$ cat config.mk
export PLATFORM = asap7
export DESIGN_NAME = bullet_line_renderer_flat
export DESIGN_NICKNAME = d
export VERILOG_FILES = /design/src/rtl/bullet_pkg.sv /design/src/rtl/bullet_line_renderer_if.sv /design/src/rtl/bullet_span_check.sv /design/src/rtl/bullet_line_renderer.sv /design/src/flat_wrapper.sv
export SDC_FILE = /design/constraint.sdc
export NUM_CORES = 1
export LEC_CHECK = 0
export BUFFER_PORTS_ARGS = -buffer_cell BUFx3_ASAP7_75t_R
export CORE_AREA = 2 2 21.7 21.9
export CORNER = TC
export CTS_BUF_LIST = BUFx4_ASAP7_75t_R BUFx8_ASAP7_75t_R
export DETAILED_ROUTE_END_ITERATION = 12
export DIE_AREA = 0 0 23.7 23.9
export SKIP_LAST_GASP = 1
export SYNTH_ARGS = -nofsm -noshare
export SYNTH_HDL_FRONTEND = slang
export SYNTH_SLANG_ARGS = --single-unit
$ cat constraint.sdc
# times in ps, capacitances in fF
create_clock -name clk -period 490 [get_ports clk]
set_input_delay 49 -clock clk [delete_from_list [all_inputs] [get_ports clk]]
set_output_delay 49 -clock clk [all_outputs]
set_load 1 [all_outputs]
$ cat src/rtl/bullet_pkg.sv
// Shared types and constants for the bullet line renderer.
// BULLET_OUTLINE_EN adds an edge_row flag so bullets draw as outlines.
package bullet_pkg;

    localparam int NUM_SLOTS_DEF = 8;
    localparam int COORD_W_DEF   = 8;
    localparam int COLOR_W_DEF   = 3;

    localparam int POS_X_HI  = 15;
    localparam int POS_X_LO  = 8;
    localparam int POS_Y_HI  = 7;
    localparam int POS_Y_LO  = 0;
    localparam int SIZE_W_HI = 15;
    localparam int SIZE_W_LO = 8;
    localparam int SIZE_H_HI = 7;
    localparam int SIZE_H_LO = 0;

    typedef struct packed {
        logic                   valid;
        logic [COORD_W_DEF-1:0] x_start;
        logic [COORD_W_DEF:0]   x_end;
        logic [COLOR_W_DEF-1:0] color;
`ifdef BULLET_OUTLINE_EN
        logic                   edge_row;
`endif
    } span_t;

    typedef enum logic [1:0] {
        IDLE,
        FETCH,
        READY
    } state_t;

endpackage

$ cat src/rtl/bullet_line_renderer_if.sv
// Dual combinational read port into the bullet attribute table.
// The renderer drives indices; the table answers in the same cycle.
interface bullet_line_renderer_if #(
    parameter int COLOR_W = 3
);
    logic [2:0]         index1;
    logic [2:0]         index2;
    logic [15:0]        position1;
    logic [15:0]        size1;
    logic [COLOR_W-1:0] color1;
    logic               isRender1;
    logic [15:0]        position2;
    logic [15:0]        size2;
    logic [COLOR_W-1:0] color2;
    logic               isRender2;

    modport master (
        output index1, index2,
        input  position1, size1, color1, isRender1,
        input  position2, size2, color2, isRender2
    );

    modport slave (
        input  index1, index2,
        output position1, size1, color1, isRender1,
        output position2, size2, color2, isRender2
    );
endinterface

$ cat src/rtl/bullet_span_check.sv
// Tests one table slot against the current line and forms its span.
// Sums are one bit wider than coordinates so edges never wrap.
module bullet_span_check
    import bullet_pkg::*;
(
    input  logic [COORD_W_DEF-1:0] line_y,
    input  logic [15:0]            position,
    input  logic [15:0]            size,
    input  logic [COLOR_W_DEF-1:0] color,
    input  logic                   is_render,
    output span_t                  span
);
    logic [COORD_W_DEF-1:0] x;
    logic [COORD_W_DEF-1:0] y;
    logic [COORD_W_DEF-1:0] w;
    logic [COORD_W_DEF-1:0] h;
    logic [COORD_W_DEF:0]   y_end;

    assign x     = position[POS_X_HI:POS_X_LO];
    assign y     = position[POS_Y_HI:POS_Y_LO];
    assign w     = size[SIZE_W_HI:SIZE_W_LO];
    assign h     = size[SIZE_H_HI:SIZE_H_LO];
    assign y_end = {1'b0, y} + {1'b0, h};

    always_comb begin
        span         = '0;
        span.valid   = is_render && (y <= line_y)
                       && ({1'b0, line_y} < y_end);
        span.x_start = x;
        span.x_end   = {1'b0, x} + {1'b0, w};
        span.color   = color;
`ifdef BULLET_OUTLINE_EN
        span.edge_row = (line_y == y)
                        || ({1'b0, line_y} == y_end - 1'b1);
`endif
    end
endmodule

$ cat src/rtl/bullet_line_renderer.sv
// Per-scanline bullet span builder and pixel hit/colour responder.
// BULLET_OUTLINE_EN: hits only on the 1-pixel border of each bullet.
module bullet_line_renderer
    import bullet_pkg::*;
#(
    parameter int NUM_SLOTS = NUM_SLOTS_DEF,
    parameter int COORD_W   = COORD_W_DEF,
    parameter int COLOR_W   = COLOR_W_DEF
) (
    input  logic               clk,
    input  logic               rst_n,
    input  logic               line_start,
    input  logic [COORD_W-1:0] line_y,
    input  logic               pixel_valid,
    input  logic [COORD_W-1:0] pixel_x,
    bullet_line_renderer_if.master tbl,
    output logic               line_ready,
    output logic               pixel_hit,
    output logic [COLOR_W-1:0] pixel_color
);
    localparam int PAIRS = NUM_SLOTS / 2;
    localparam int KW    = (PAIRS > 1) ? $clog2(PAIRS) : 1;

    state_t             state;
    state_t             state_nx;
    logic [KW-1:0]      k;
    logic [KW-1:0]      k_nx;
    logic [COORD_W-1:0] ly;
    span_t              spans [NUM_SLOTS];
    span_t              s1;
    span_t              s2;
    logic               q_hit;
    logic [COLOR_W-1:0] q_color;

    bullet_span_check u_chk1 (
        .line_y    (ly),
        .position  (tbl.position1),
        .size      (tbl.size1),
        .color     (tbl.color1),
        .is_render (tbl.isRender1),
        .span      (s1)
    );

    bullet_span_check u_chk2 (
        .line_y    (ly),
        .position  (tbl.position2),
        .size      (tbl.size2),
        .color     (tbl.color2),
        .is_render (tbl.isRender2),
        .span      (s2)
    );

    always_ff @(posedge clk) begin
        if (!rst_n) begin
            state <= IDLE;
            k     <= '0;
            ly    <= '0;
        end else begin
            state <= state_nx;
            k     <= k_nx;
            if (line_start) ly <= line_y;
        end
    end

    // A new line pulse wins over everything, including a fetch in flight.
    always_comb begin
        state_nx = state;
        k_nx     = k;
        if (line_start) begin
            state_nx = FETCH;
            k_nx     = '0;
        end else begin
            case (state)
                FETCH: begin
                    if (k == KW'(PAIRS - 1)) state_nx = READY;
                    else k_nx = k + 1'b1;
                end
                default: ;
            endcase
        end
    end

    assign line_ready = (state == READY);
    assign tbl.index1 = (state == FETCH) ? 3'({k, 1'b0}) : 3'd0;
    assign tbl.index2 = (state == FETCH) ? 3'({k, 1'b1}) : 3'd0;

    always_ff @(posedge clk) begin
        if (!rst_n || line_start) begin
            for (int i = 0; i < NUM_SLOTS; i++) spans[i].valid <= 1'b0;
        end else if (state == FETCH) begin
            spans[{k, 1'b0}] <= s1;
            spans[{k, 1'b1}] <= s2;
        end
    end

    // Descending scan so the lowest matching slot is the final writer.
    always_comb begin
        q_hit   = 1'b0;
        q_color = '0;
        for (int i = NUM_SLOTS - 1; i >= 0; i--) begin
            if (spans[i].valid && (spans[i].x_start <= pixel_x)
                && ({1'b0, pixel_x} < spans[i].x_end)
`ifdef BULLET_OUTLINE_EN
                && (spans[i].edge_row || (pixel_x == spans[i].x_start)
                    || ({1'b0, pixel_x} == spans[i].x_end - 1'b1))
`endif
            ) begin
                q_hit   = 1'b1;
                q_color = spans[i].color;
            end
        end
    end

    always_ff @(posedge clk) begin
        if (!rst_n) begin
            pixel_hit   <= 1'b0;
            pixel_color <= '0;
        end else if (pixel_valid && (state == READY) && q_hit) begin
            pixel_hit   <= 1'b1;
            pixel_color <= q_color;
        end else begin
            pixel_hit   <= 1'b0;
            pixel_color <= '0;
        end
    end
endmodule

$ cat src/flat_wrapper.sv
// flat-port wrapper written by rule: the top's interface ports become plain ports
module bullet_line_renderer_flat import bullet_pkg::*;
#(
    parameter int NUM_SLOTS = NUM_SLOTS_DEF,
    parameter int COORD_W   = COORD_W_DEF,
    parameter int COLOR_W   = COLOR_W_DEF
)
  (clk, rst_n, line_start, line_y, pixel_valid, pixel_x, line_ready, pixel_hit, pixel_color, tbl_index1, tbl_index2, tbl_position1, tbl_size1, tbl_color1, tbl_isRender1, tbl_position2, tbl_size2, tbl_color2, tbl_isRender2);
  bullet_line_renderer_if #(.COLOR_W(COLOR_W)) tbl_i ();
  input  logic clk;
  input  logic rst_n;
  input  logic line_start;
  input  logic [COORD_W-1:0] line_y;
  input  logic pixel_valid;
  input  logic [COORD_W-1:0] pixel_x;
  output logic line_ready;
  output logic pixel_hit;
  output logic [COLOR_W-1:0] pixel_color;
  output wire logic [$bits(tbl_i.index1)-1:0] tbl_index1;
  output wire logic [$bits(tbl_i.index2)-1:0] tbl_index2;
  input wire logic [$bits(tbl_i.position1)-1:0] tbl_position1;
  input wire logic [$bits(tbl_i.size1)-1:0] tbl_size1;
  input wire logic [$bits(tbl_i.color1)-1:0] tbl_color1;
  input wire logic [$bits(tbl_i.isRender1)-1:0] tbl_isRender1;
  input wire logic [$bits(tbl_i.position2)-1:0] tbl_position2;
  input wire logic [$bits(tbl_i.size2)-1:0] tbl_size2;
  input wire logic [$bits(tbl_i.color2)-1:0] tbl_color2;
  input wire logic [$bits(tbl_i.isRender2)-1:0] tbl_isRender2;
  assign tbl_index1 = tbl_i.index1;
  assign tbl_index2 = tbl_i.index2;
  assign tbl_i.position1 = tbl_position1;
  assign tbl_i.size1 = tbl_size1;
  assign tbl_i.color1 = tbl_color1;
  assign tbl_i.isRender1 = tbl_isRender1;
  assign tbl_i.position2 = tbl_position2;
  assign tbl_i.size2 = tbl_size2;
  assign tbl_i.color2 = tbl_color2;
  assign tbl_i.isRender2 = tbl_isRender2;
  bullet_line_renderer #(.NUM_SLOTS(NUM_SLOTS), .COORD_W(COORD_W), .COLOR_W(COLOR_W)) u_core (.clk(clk), .rst_n(rst_n), .line_start(line_start), .line_y(line_y), .pixel_valid(pixel_valid), .pixel_x(pixel_x), .tbl(tbl_i), .line_ready(line_ready), .pixel_hit(pixel_hit), .pixel_color(pixel_color));
endmodule
==> results of run 1 <==
[state kept, by name (all words and copies together) (netlist names)]
signal	flops
u_core.state	2
u_core.pixel_color	3
u_core.ly	8
u_core.spans	168
u_core.k	2
u_core.pixel_hit	1
[final cells by class]
cell class	instances	area, sq um	share of cell area
well taps	146	4.26	0.0252
inverters	75	3.28	0.0194
tie cells	1	0.0437	0.000259
clock inverters	13	1.37	0.00812
repair buffers	153	13.3	0.0786
clock buffers	19	3.25	0.0193
flip-flops and latches	184	53.7	0.318
multi-input cells	795	89.6	0.531
[power breakdown]
part           internal [W]  switching [W]  total, W
logic              0.000167       0.000120  0.000287
registers          0.000532      0.0000505  0.000582
clock network      0.000140       0.000172  0.000312
[what timing repair did]
action	4_1_cts	5_1_grt
hold buffers	31	1
resized for setup	0	0
setup buffers	0	0
hold endpoints to repair	81	1
[logic make-up (layout without fill, tap and decap cells)]
group           after synthesis  after routing  synth area share
xor+xnor                     70             70            0.0735
buf+inv                     156            260            0.0654
fa+ha+maj                    62             62            0.0626
compound gates              356            356             0.267
other cells                   1              1          0.000285
simple gates                307            307             0.181
flops                       184            184             0.350
[critical path: cells and delay by family]
family / cells / cell delay, ps
and+or+nand+nor: 1 / 23
adders and majority gates: 7 / 232
buffers and inverters: 2 / 30
AOI/OAI and AO/OA: 4 / 136
[stage by stage]
stage                     cell area, sq um  total power [W]  hold slack [ps]
after floorplan                        153         0.000833             50.7
after global placement                 162         0.000881             51.8
after detailed placement               162         0.000883             52.9
after CTS                              169          0.00119            0.819
after global routing                   169          0.00122            0.289
final                                  169          0.00118             5.87
[metal layers]
layer / wire [microns] / vias to the layer above / global-route usage
M1: - / 4057 / -
M2: 1380 / 5695 / 0.159
M3: 1580 / 360 / 0.140
M4: 246 / 65 / 0.0247
M5: 85 / 0 / 0.0173
M6: 0 / 0 / 0
M7: 0 / - / 0
[worst max-delay path by stage]
stage | startpoint | to | slack, ps
6_report | tbl_position2[0] | u_core.spans[1][41]$_SDFFCE_PN0P_ | 89
5_1_grt | tbl_position2[0] | u_core.spans[1][41]$_SDFFCE_PN0P_ | 78
4_1_cts | tbl_position2[0] | u_core.spans[1][41]$_SDFFCE_PN0P_ | 91
3_5_place_dp | tbl_position2[0] | u_core.spans[3][41]$_SDFFCE_PN0P_ | 8
3_3_place_gp | tbl_size1[0] | u_core.spans[2][20]$_SDFFCE_PN0P_ | 13
2_1_floorplan | tbl_position2[0] | u_core.spans[1][41]$_SDFFCE_PN0P_ | 45
[layout by cell type, fill, tap and decap left out, types with 4 or more instances in the layout]
master	count
FAx1	20
OA211x2	32
BUFx3	116
NAND2x1	45
OR2x2	19
XOR2x2	22
AND3x1	18
INVx1	75
AO21x1	142
AOI211x1	5
AO221x1	12
AOI221x1	5
BUFx6f	4
BUFx2	32
OA22x2	24
OA222x2	7
DFFHQNx1	184
OR3x1	12
AOI21x1	48
XNOR2x2	45
NOR2x1	112
OR4x1	11
AND2x2	74
OA21x2	32
OAI22x1	7
BUFx8	18
AO222x2	8
AO22x1	21
MAJx2	42
AND4x1	5
==> results.md, run 1 <==
- Status: completed
- Clock transition at path regs: between 15 and 20 ps
- Clk Latency, worst-skew pair: 84 ps
- Worst Path Arrival: 472 ps
- Relative slew slack: 0.359
- Clock root buffer: BUFx4
- Vias after detailed routing: 10200
- Top cells by count, synth: DFFHQNx1 (184), AO21x1 (142), NOR2x1 (112)
- Final setup TNS: 0 ps
- Syn_area_per_cell: 0.135 sq um
- Input/output buffers: between 100 and 150
- Total iterations of the first detailed-routing run: 4
- Dpl ws: slightly above 8 ps
- Worst setup margin: 89.4 ps
- Final core occ: 0.437
- Setup CP Type: input pin to register
- Worst setup SP type: input pin
- Cells after synthesis: 1136
- # diodes: 0
- Maximum vdd ir drop: between 2 and 2.5 mV
- Tmin final: ~400 ps
- Mapped Area: around 150 sq um
- Row count: 73
- Gr ovfl total: 0
- # nets final: 1339
- Seq/Total Area, Yosys: 0.350
- WHS Path Cells: 3
- Area share of the leading cell type in the synthesized netlist: 0.350
- Ports: 103
- Die Ht: 23.9 microns
- Layout cell share with drive strength beyond 1: 0.403
- Endpoints failing hold: 0
- Pin count of the biggest net entering global routing: 70
- Hold Path End: u_core.pixel_hit$_SDFF_PN0_
- Max-slew violations: 0
- Top FF cell, synth: DFFHQNx1
- Worst clock skew: 6.23 ps
- Drt wl/cell: between 2 and 2.5 microns
- CP endpoint kind: register
- GRT Total Usage: 0.0701
- Slew @ Worst Pin: between 200 and 250 ps
- FF-to-FF path depth: 8
- Critical Path Slowest Stage Cell: FAx1
- Slowest stage delay, CP: 53 ps
- Most instantiated library cell after synthesis: DFFHQNx1
- FF-to-FF End: u_core.pixel_color[1]$_SDFF_PN0_
- Worst EP required: about 560 ps
- Synth area leader: DFFHQNx1
- Max Cap Viol: 0
- Worst-path cell chain: BUFx3, AND2x2, MAJx2, MAJx2, MAJx2, MAJx2, INVx1, FAx1, FAx1, FAx1, OA22x2, OA211x2, OA211x2, OA211x2
- Worst min-delay path category: input pin to register
- Pwr dens: between 7000 and 8000 nW/um^2
- Synthesis-to-layout area growth: 10.0%
- Hold path start: pixel_valid
- Unique masters post-synth: 47
- Initial core utilization: 0.397
- Die area: 566 sq um
- TritonCTS Buffers: 17
- Number of global-route vias before repair: ~9600
- CP max FO: 4
- DP HPWL: ~2500 microns
- Seq cells post-synth: 184
- Core area: 386 sq um
- GP Congestion: about 0.56
- Clock tree buffer depth: 2
- Top cells by area, synth: DFFHQNx1 (35%), AO21x1 (8.1%), NOR2x1 (6.4%), XNOR2x2 (4.7%), AND2x2 (4.2%)
- TritonCTS clock tree: done
- Post-Syn Nets: 1248
- Die Width: between 20 and 25 microns
- Yosys Warn Count: 1
- RSZ-0062 raised after global routing: no
- Via-to-Cell Ratio: 7.34
- H-tree depth: 4
- Final Non-Filler Cells: 1386
- Post-Place Cells: between 1000 and 1500
- Crit share post-route: 0.818
- Final setup viols: 0
- 1st-iter DRT viols: 234
- Most frequent CP cell: MAJx2
- Asr flop ratio synth: 0
- Highest Clock Rate: approximately 2500 MHz
- RR Startpoint: u_core.spans[2][19]$_DFFE_PP_
- Routed Antenna Nets: 0
- R2r setup slk: 92 ps
- CTS Sinks: approximately 180
- Total Wirelength: 3290 microns
- Remaining DRCs: 0
- First-pass GRT wire length: 5090 microns
- Leak: 146 nW
- # fillers: approximately 1900
(Power assumes the default switching activity.)
==> inputs of run 2 (changes only) <==
Clock period 490 ps to 400 ps, I/O delays scaled along.
==> run 2 against run 1 <==
Against the previous run:
- clock skew decreased by 0.21 ps
- non-clock buffer count rose by 85
- total power is 25% higher
- global-route usage up 0.38 points
- wire length is 7.0% higher
- via count rose by 6.6%
- clock power up 25%
- largest power group unchanged
- flip-flop and latch count unchanged
- cell count increased by 6.1%
- critical endpoint is now u_core.pixel_color[1]$_SDFF_PN0_
- register-to-register slack got worse by 85 ps
==> results.md, run 2 (synthesized netlist as in run 1, its figures left out) <==
- Status: completed
- Clock root buffer: BUFx4
- Clk Latency, worst-skew pair: 83 ps
- Vias after detailed routing: 10900
- Worst setup SP type: register
- Maximum vdd ir drop: 3.04 mV
- Total Wirelength: 3520 microns
- Tot Pwr: 0.00148 W
- Max-slew violations: 0
- CP endpoint kind: register
- Endpoints failing hold: 0
- Die area: 566 sq um
- Critical Path Slowest Stage Cell: DFFHQNx1
- Worst path bufs/invs: 0
- First-pass GRT wire length: 5300 microns
- Largest registers: u_core.spans (168), u_core.ly (8), u_core.pixel_color (3)
- Gr ovfl total: 0
- DP HPWL: approximately 2700 microns
- H-tree depth: 4
- CTS Sinks: 184
- Routed Antenna Nets: 0
- Tmin final: about 400 ps
- TritonCTS Buffers: 17
- TritonCTS clock tree: done
- Final setup TNS: 0 ps
- # fillers: between 1500 and 2000
- Slew @ Worst Pin: between 150 and 200 ps
- Ports: approximately 100
- Highest Clock Rate: 2550 MHz
- # diodes: 0
- Worst EP required: 476 ps
- 1st-iter DRT viols: roughly 240
- Max reg flops: approximately 170
- Row count: 73
- Worst-path cell chain: AND2x2, OR5x1, OR5x1, OA21x2, OR4x2, OA211x2, OA211x2, OA211x2
- Switching Share: 0.291
- Most frequent CP cell: OA211x2
- Remaining DRCs: 0
- Number of global-route vias before repair: just under 10000
- Post-CTS sizing: 0
- CP max FO: 5
- Drt wl/cell: 2.39 microns
- Setup CP Type: register to register
- Pin count of the biggest net entering global routing: 31
- Max Cap Viol: 0
- Most frequent cells in the layout: DFFHQNx1 (184), BUFx3 (159), AO21x1 (142), NOR2x1 (112), INVx1 (73)
- Initial core utilization: 0.397
- Top delay family on crit path: simple AND/OR/NAND/NOR gates
- GP Congestion: 0.572
- Input/output buffers: between 100 and 150
- Worst min-delay path category: input pin to register
- Flop pwr share: 0.482
- Die Ht: 23.9 microns
- Most flops, register: u_core.spans
- Dpl ws: -59.7 ps
- Clock share of power: 0.264
- Slowest stage delay, CP: 66 ps
- Hold slack: between 5 and 6 ps
- Leak: 158 nW
- Core area: between 300 and 400 sq um
- GRT Total Usage: 0.0739
- Power Internal: roughly 0.0010 W
- RSZ-0062 raised after global routing: no
- Pwr dens: 8360 nW/um^2
- Commonest non-fill, non-tap cell in the layout: DFFHQNx1
- Relative slew slack: 0.394
- Worst clock skew: 6.02 ps
- Total iterations of the first detailed-routing run: 4
- Clock tree buffer depth: 2
- Worst Path Arrival: 468 ps
- Synthesis-to-layout area growth: 15.2%
- Comb pwr share: 0.254
- Final setup viols: 0
- Layout cell share with drive strength beyond 1: 0.443
- # nets final: 1424
- Via-to-Cell Ratio: 7.38
- Final core occ: 0.457
- Die Width: 23.7 microns
- Clock transition at path regs: 21 ps
- Worst setup margin: 7.20 ps
- Crit share post-route: 0.982
- P_sw: 0.000429 W
## run 2: path summary, 6_finish.rpt
path	from	end	slack, ps	cells past startpoint
hold reg to reg	u_core.spans[2][3]$_DFFE_PP_	u_core.spans[2][3]$_DFFE_PP_	52	1
setup reg to reg	u_core.spans[2][17]$_DFFE_PP_	u_core.pixel_color[1]$_SDFF_PN0_	7	8
setup / recovery	u_core.spans[2][17]$_DFFE_PP_	u_core.pixel_color[1]$_SDFF_PN0_	7	8
hold / removal	tbl_position1[12]	u_core.spans[3][16]$_DFFE_PP_	6	3
## run 2: worst reg2reg max path: cells and delay by family, from the launching register on
family | cells | stage delay, ps
AO/OA/AOI/OAI | 4 | 133
AND/OR/NAND/NOR | 4 | 187
flip-flops | 1 | 66
## run 2: power by group through the flow
stage / Combinational [W] / Sequential, W / Clock [W]
2_1_floorplan: 0.000298 / 0.000722 / 0
3_5_place_dp: 0.000363 / 0.000732 / 0
3_3_place_gp: 0.000361 / 0.000732 / 0
4_1_cts: 0.000374 / 0.000711 / 0.000394
5_1_grt: 0.000392 / 0.000715 / 0.000410
6_report: 0.000374 / 0.000711 / 0.000390
## run 2: cell type report
class	count	area, sq um	share of cell area
clock buffers	20	3.35	0.0190
tie cells	1	0.0437	0.000248
inverters	75	3.31	0.0187
multi-input cells	795	89.7	0.508
flip-flops and latches	184	53.7	0.304
repair buffers	238	20.9	0.118
well taps	146	4.26	0.0241
clock inverters	12	1.33	0.00751
## run 2: timing repair
item,in CTS,in global routing
setup buffers,0,2
hold endpoints to repair,100,10
endpoints found under the setup margin,0,1
hold buffers,54,8
## run 2: metrics by stage
step	cells	cell area (sq um)
2_1_floorplan	1136	153
3_3_place_gp	1375	167
3_5_place_dp	1375	167
4_1_cts	1461	176
5_1_grt	1471	177
6_report	1471	177
## run 2: metal layers
layer	global-route usage	wire (microns)	share of wire
M7	0	0	0
M6	0	0	0
M5	0.0234	149	0.042
M4	0.0194	228	0.065
M3	0.136	1570	0.45
M2	0.182	1570	0.45
==> inputs of run 3 (changes only) <==
Settings changed: CORE_AREA 2 2 21.7 21.9 to 1 1 20.7 20.9, DIE_AREA 0 0 23.7 23.9 to 0 0 21.7 21.9.
==> run 3 against run 2 <==
Against the previous run:
- combinational power barely moved
- first-iteration DRC count fell by 0.85%
- clock skew fell by 0.11 ps
- global-route usage rose by 1.0 points
- total power fell by 1.4%
- highest routed layer unchanged
- die area fell by 16%
- count of clock-buffer cells in the layout fell by 1
==> results.md, run 3 (synthesized netlist as in run 1, its figures left out) <==
- Pin count of the biggest net entering global routing: 70
- Relative slew slack: 0.345
- Row count: 73
- Worst EP required: 474 ps
- Worst min-delay path category: input pin to register
- Area after DPL: 166 sq um
- Dpl ws: -61.7 ps
- Worst Path Arrival: 466 ps
- Worst setup SP type: register
- TritonCTS Buffers: 17
- Hold slack: 6.24 ps
- Slew @ Worst Pin: 209 ps
- Number of global-route vias before repair: about 9500
- Maximum vdd ir drop: ~3.2 mV
- Ports: 103
- Total Wirelength: 3290 microns
- Leak: roughly 150 nW
- Final setup viols: 0
- Die area: 475 sq um
- CTS Sinks: approximately 180
- H-tree depth: 4
- Clk Latency, worst-skew pair: ~80 ps
- R2r setup slk: 8 ps
- Tmin final: between 300 and 400 ps
- CP endpoint kind: register
- Largest registers: u_core.spans (168), u_core.ly (8), u_core.pixel_color (3)
- Gr ovfl total: 0
- Commonest non-fill, non-tap cell in the layout: DFFHQNx1
- DP HPWL: 2410 microns
- Max-slew violations: 0
- Vias after detailed routing: 10600
- CP max FO: 5
- Most frequent cells in the layout: DFFHQNx1 (184), BUFx3 (150), AO21x1 (142), NOR2x1 (112), INVx1 (73)
- Remaining DRCs: 0
- Crit share post-route: 0.979
- Clock transition at path regs: 22 ps
- Max Cap Viol: 0
- Max reg flops: 168
- # nets final: 1407
- First-pass GRT wire length: approximately 5100 microns
- 1st-iter DRT viols: 233
- Clock root buffer: BUFx4
- Worst clock skew: 5.91 ps
- Status: completed
- Input/output buffers: 101
- Total iterations of the first detailed-routing run: 4
- Synthesis-to-layout area growth: 13.7%
- Design Area, Final: around 170 sq um
- Clock tree buffer depth: 2
- GRT Total Usage: 0.0842
- Endpoints failing hold: 0
- Most flops, register: u_core.spans
- GP Congestion: 0.547
- Die Width: around 22 microns
- Die Ht: between 20 and 25 microns
- Core area: 387 sq um
- Routed Antenna Nets: 0
- Drt wl/cell: approximately 2.3 microns
- # diodes: 0
- Via-to-Cell Ratio: 7.29
- RSZ-0062 raised after global routing: no
- Initial core utilization: 0.396
- Post-CTS sizing: 0
- TritonCTS clock tree: done
- Highest Clock Rate: 2550 MHz
- Pwr dens: 8340 nW/um^2
- Layout cell share with drive strength beyond 1: 0.435
- Worst setup margin: 8.30 ps
- Setup CP Type: register to register
run 3: changes by cell type in the layout (fill, tap and decap cells not counted), moves of 3 or more:
cell	delta
INVx4	-3
BUFx3	-9
BUFx2	-3
BUFx6f	-5
INVx3	+4
run 3: path summary, 6_finish.rpt:
| path | cells after the start | from | to |
|---|---|---|---|
| worst max-delay path | 8 | u_core.spans[2][19]$_DFFE_PP_ | u_core.pixel_color[1]$_SDFF_PN0_ |
| worst min-delay path | 3 | tbl_position1[12] | u_core.spans[0][16]$_DFFE_PP_ |
| worst max register to register | 8 | u_core.spans[2][19]$_DFFE_PP_ | u_core.pixel_color[1]$_SDFF_PN0_ |
| worst min register to register | 1 | u_core.spans[0][24]$_DFFE_PP_ | u_core.spans[0][24]$_DFFE_PP_ |
run 3: what timing repair did:
item,CTS,global route
endpoints found under the hold margin,97,9
endpoints found under the setup margin,0,1
hold buffers,50,9
setup buffers,0,1
run 3: per-layer routing:
layer	vias up	wire (microns)	track usage
M1	4192	-	-
M2	5907	1550	0.220
M3	408	1470	0.153
M4	80	181	0.0175
M5	0	90	0.0218
M6	0	0	0
M7	-	0	0
run 3: where the power goes:
group          switching, W  internal (W)  leakage, nW
Clock              0.000201      0.000168         5.44
Combinational      0.000154      0.000219          107
Sequential        0.0000612      0.000651         40.5
run 3: metrics by stage:
step           setup TNS [ps]  power, W  instances  utilization
6_report                    0   0.00145       1453        0.450
5_1_grt                     0   0.00150       1453        0.450
4_1_cts                     0   0.00146       1443        0.448
3_5_place_dp             -545   0.00110       1362        0.428
3_3_place_gp             -508   0.00109       1362        0.428
2_1_floorplan            -163   0.00102       1136            -
run 3: final cells by class:
class / instances / area [sq um]
Tie cell: 1 / 0.0437
Tap cell: 146 / 4.26
Inverter: 75 / 3.31
Sequential cell: 184 / 53.7
Clock inverter: 12 / 0.933
Clock buffer: 19 / 3.25
Fill cell: 1914 / 213
Timing Repair Buffer: 221 / 19.2
Multi-Input combinational cell: 795 / 89.7
run 3: critical path, stage by stage, from the launching register on:
cell	delay, ps
DFFHQNx1	58
XNOR2x2	39
OR5x1	53
OR5x1	43
OA21x2	21
OR4x2	59
OA211x2	47
OA211x2	32
OA211x2	32
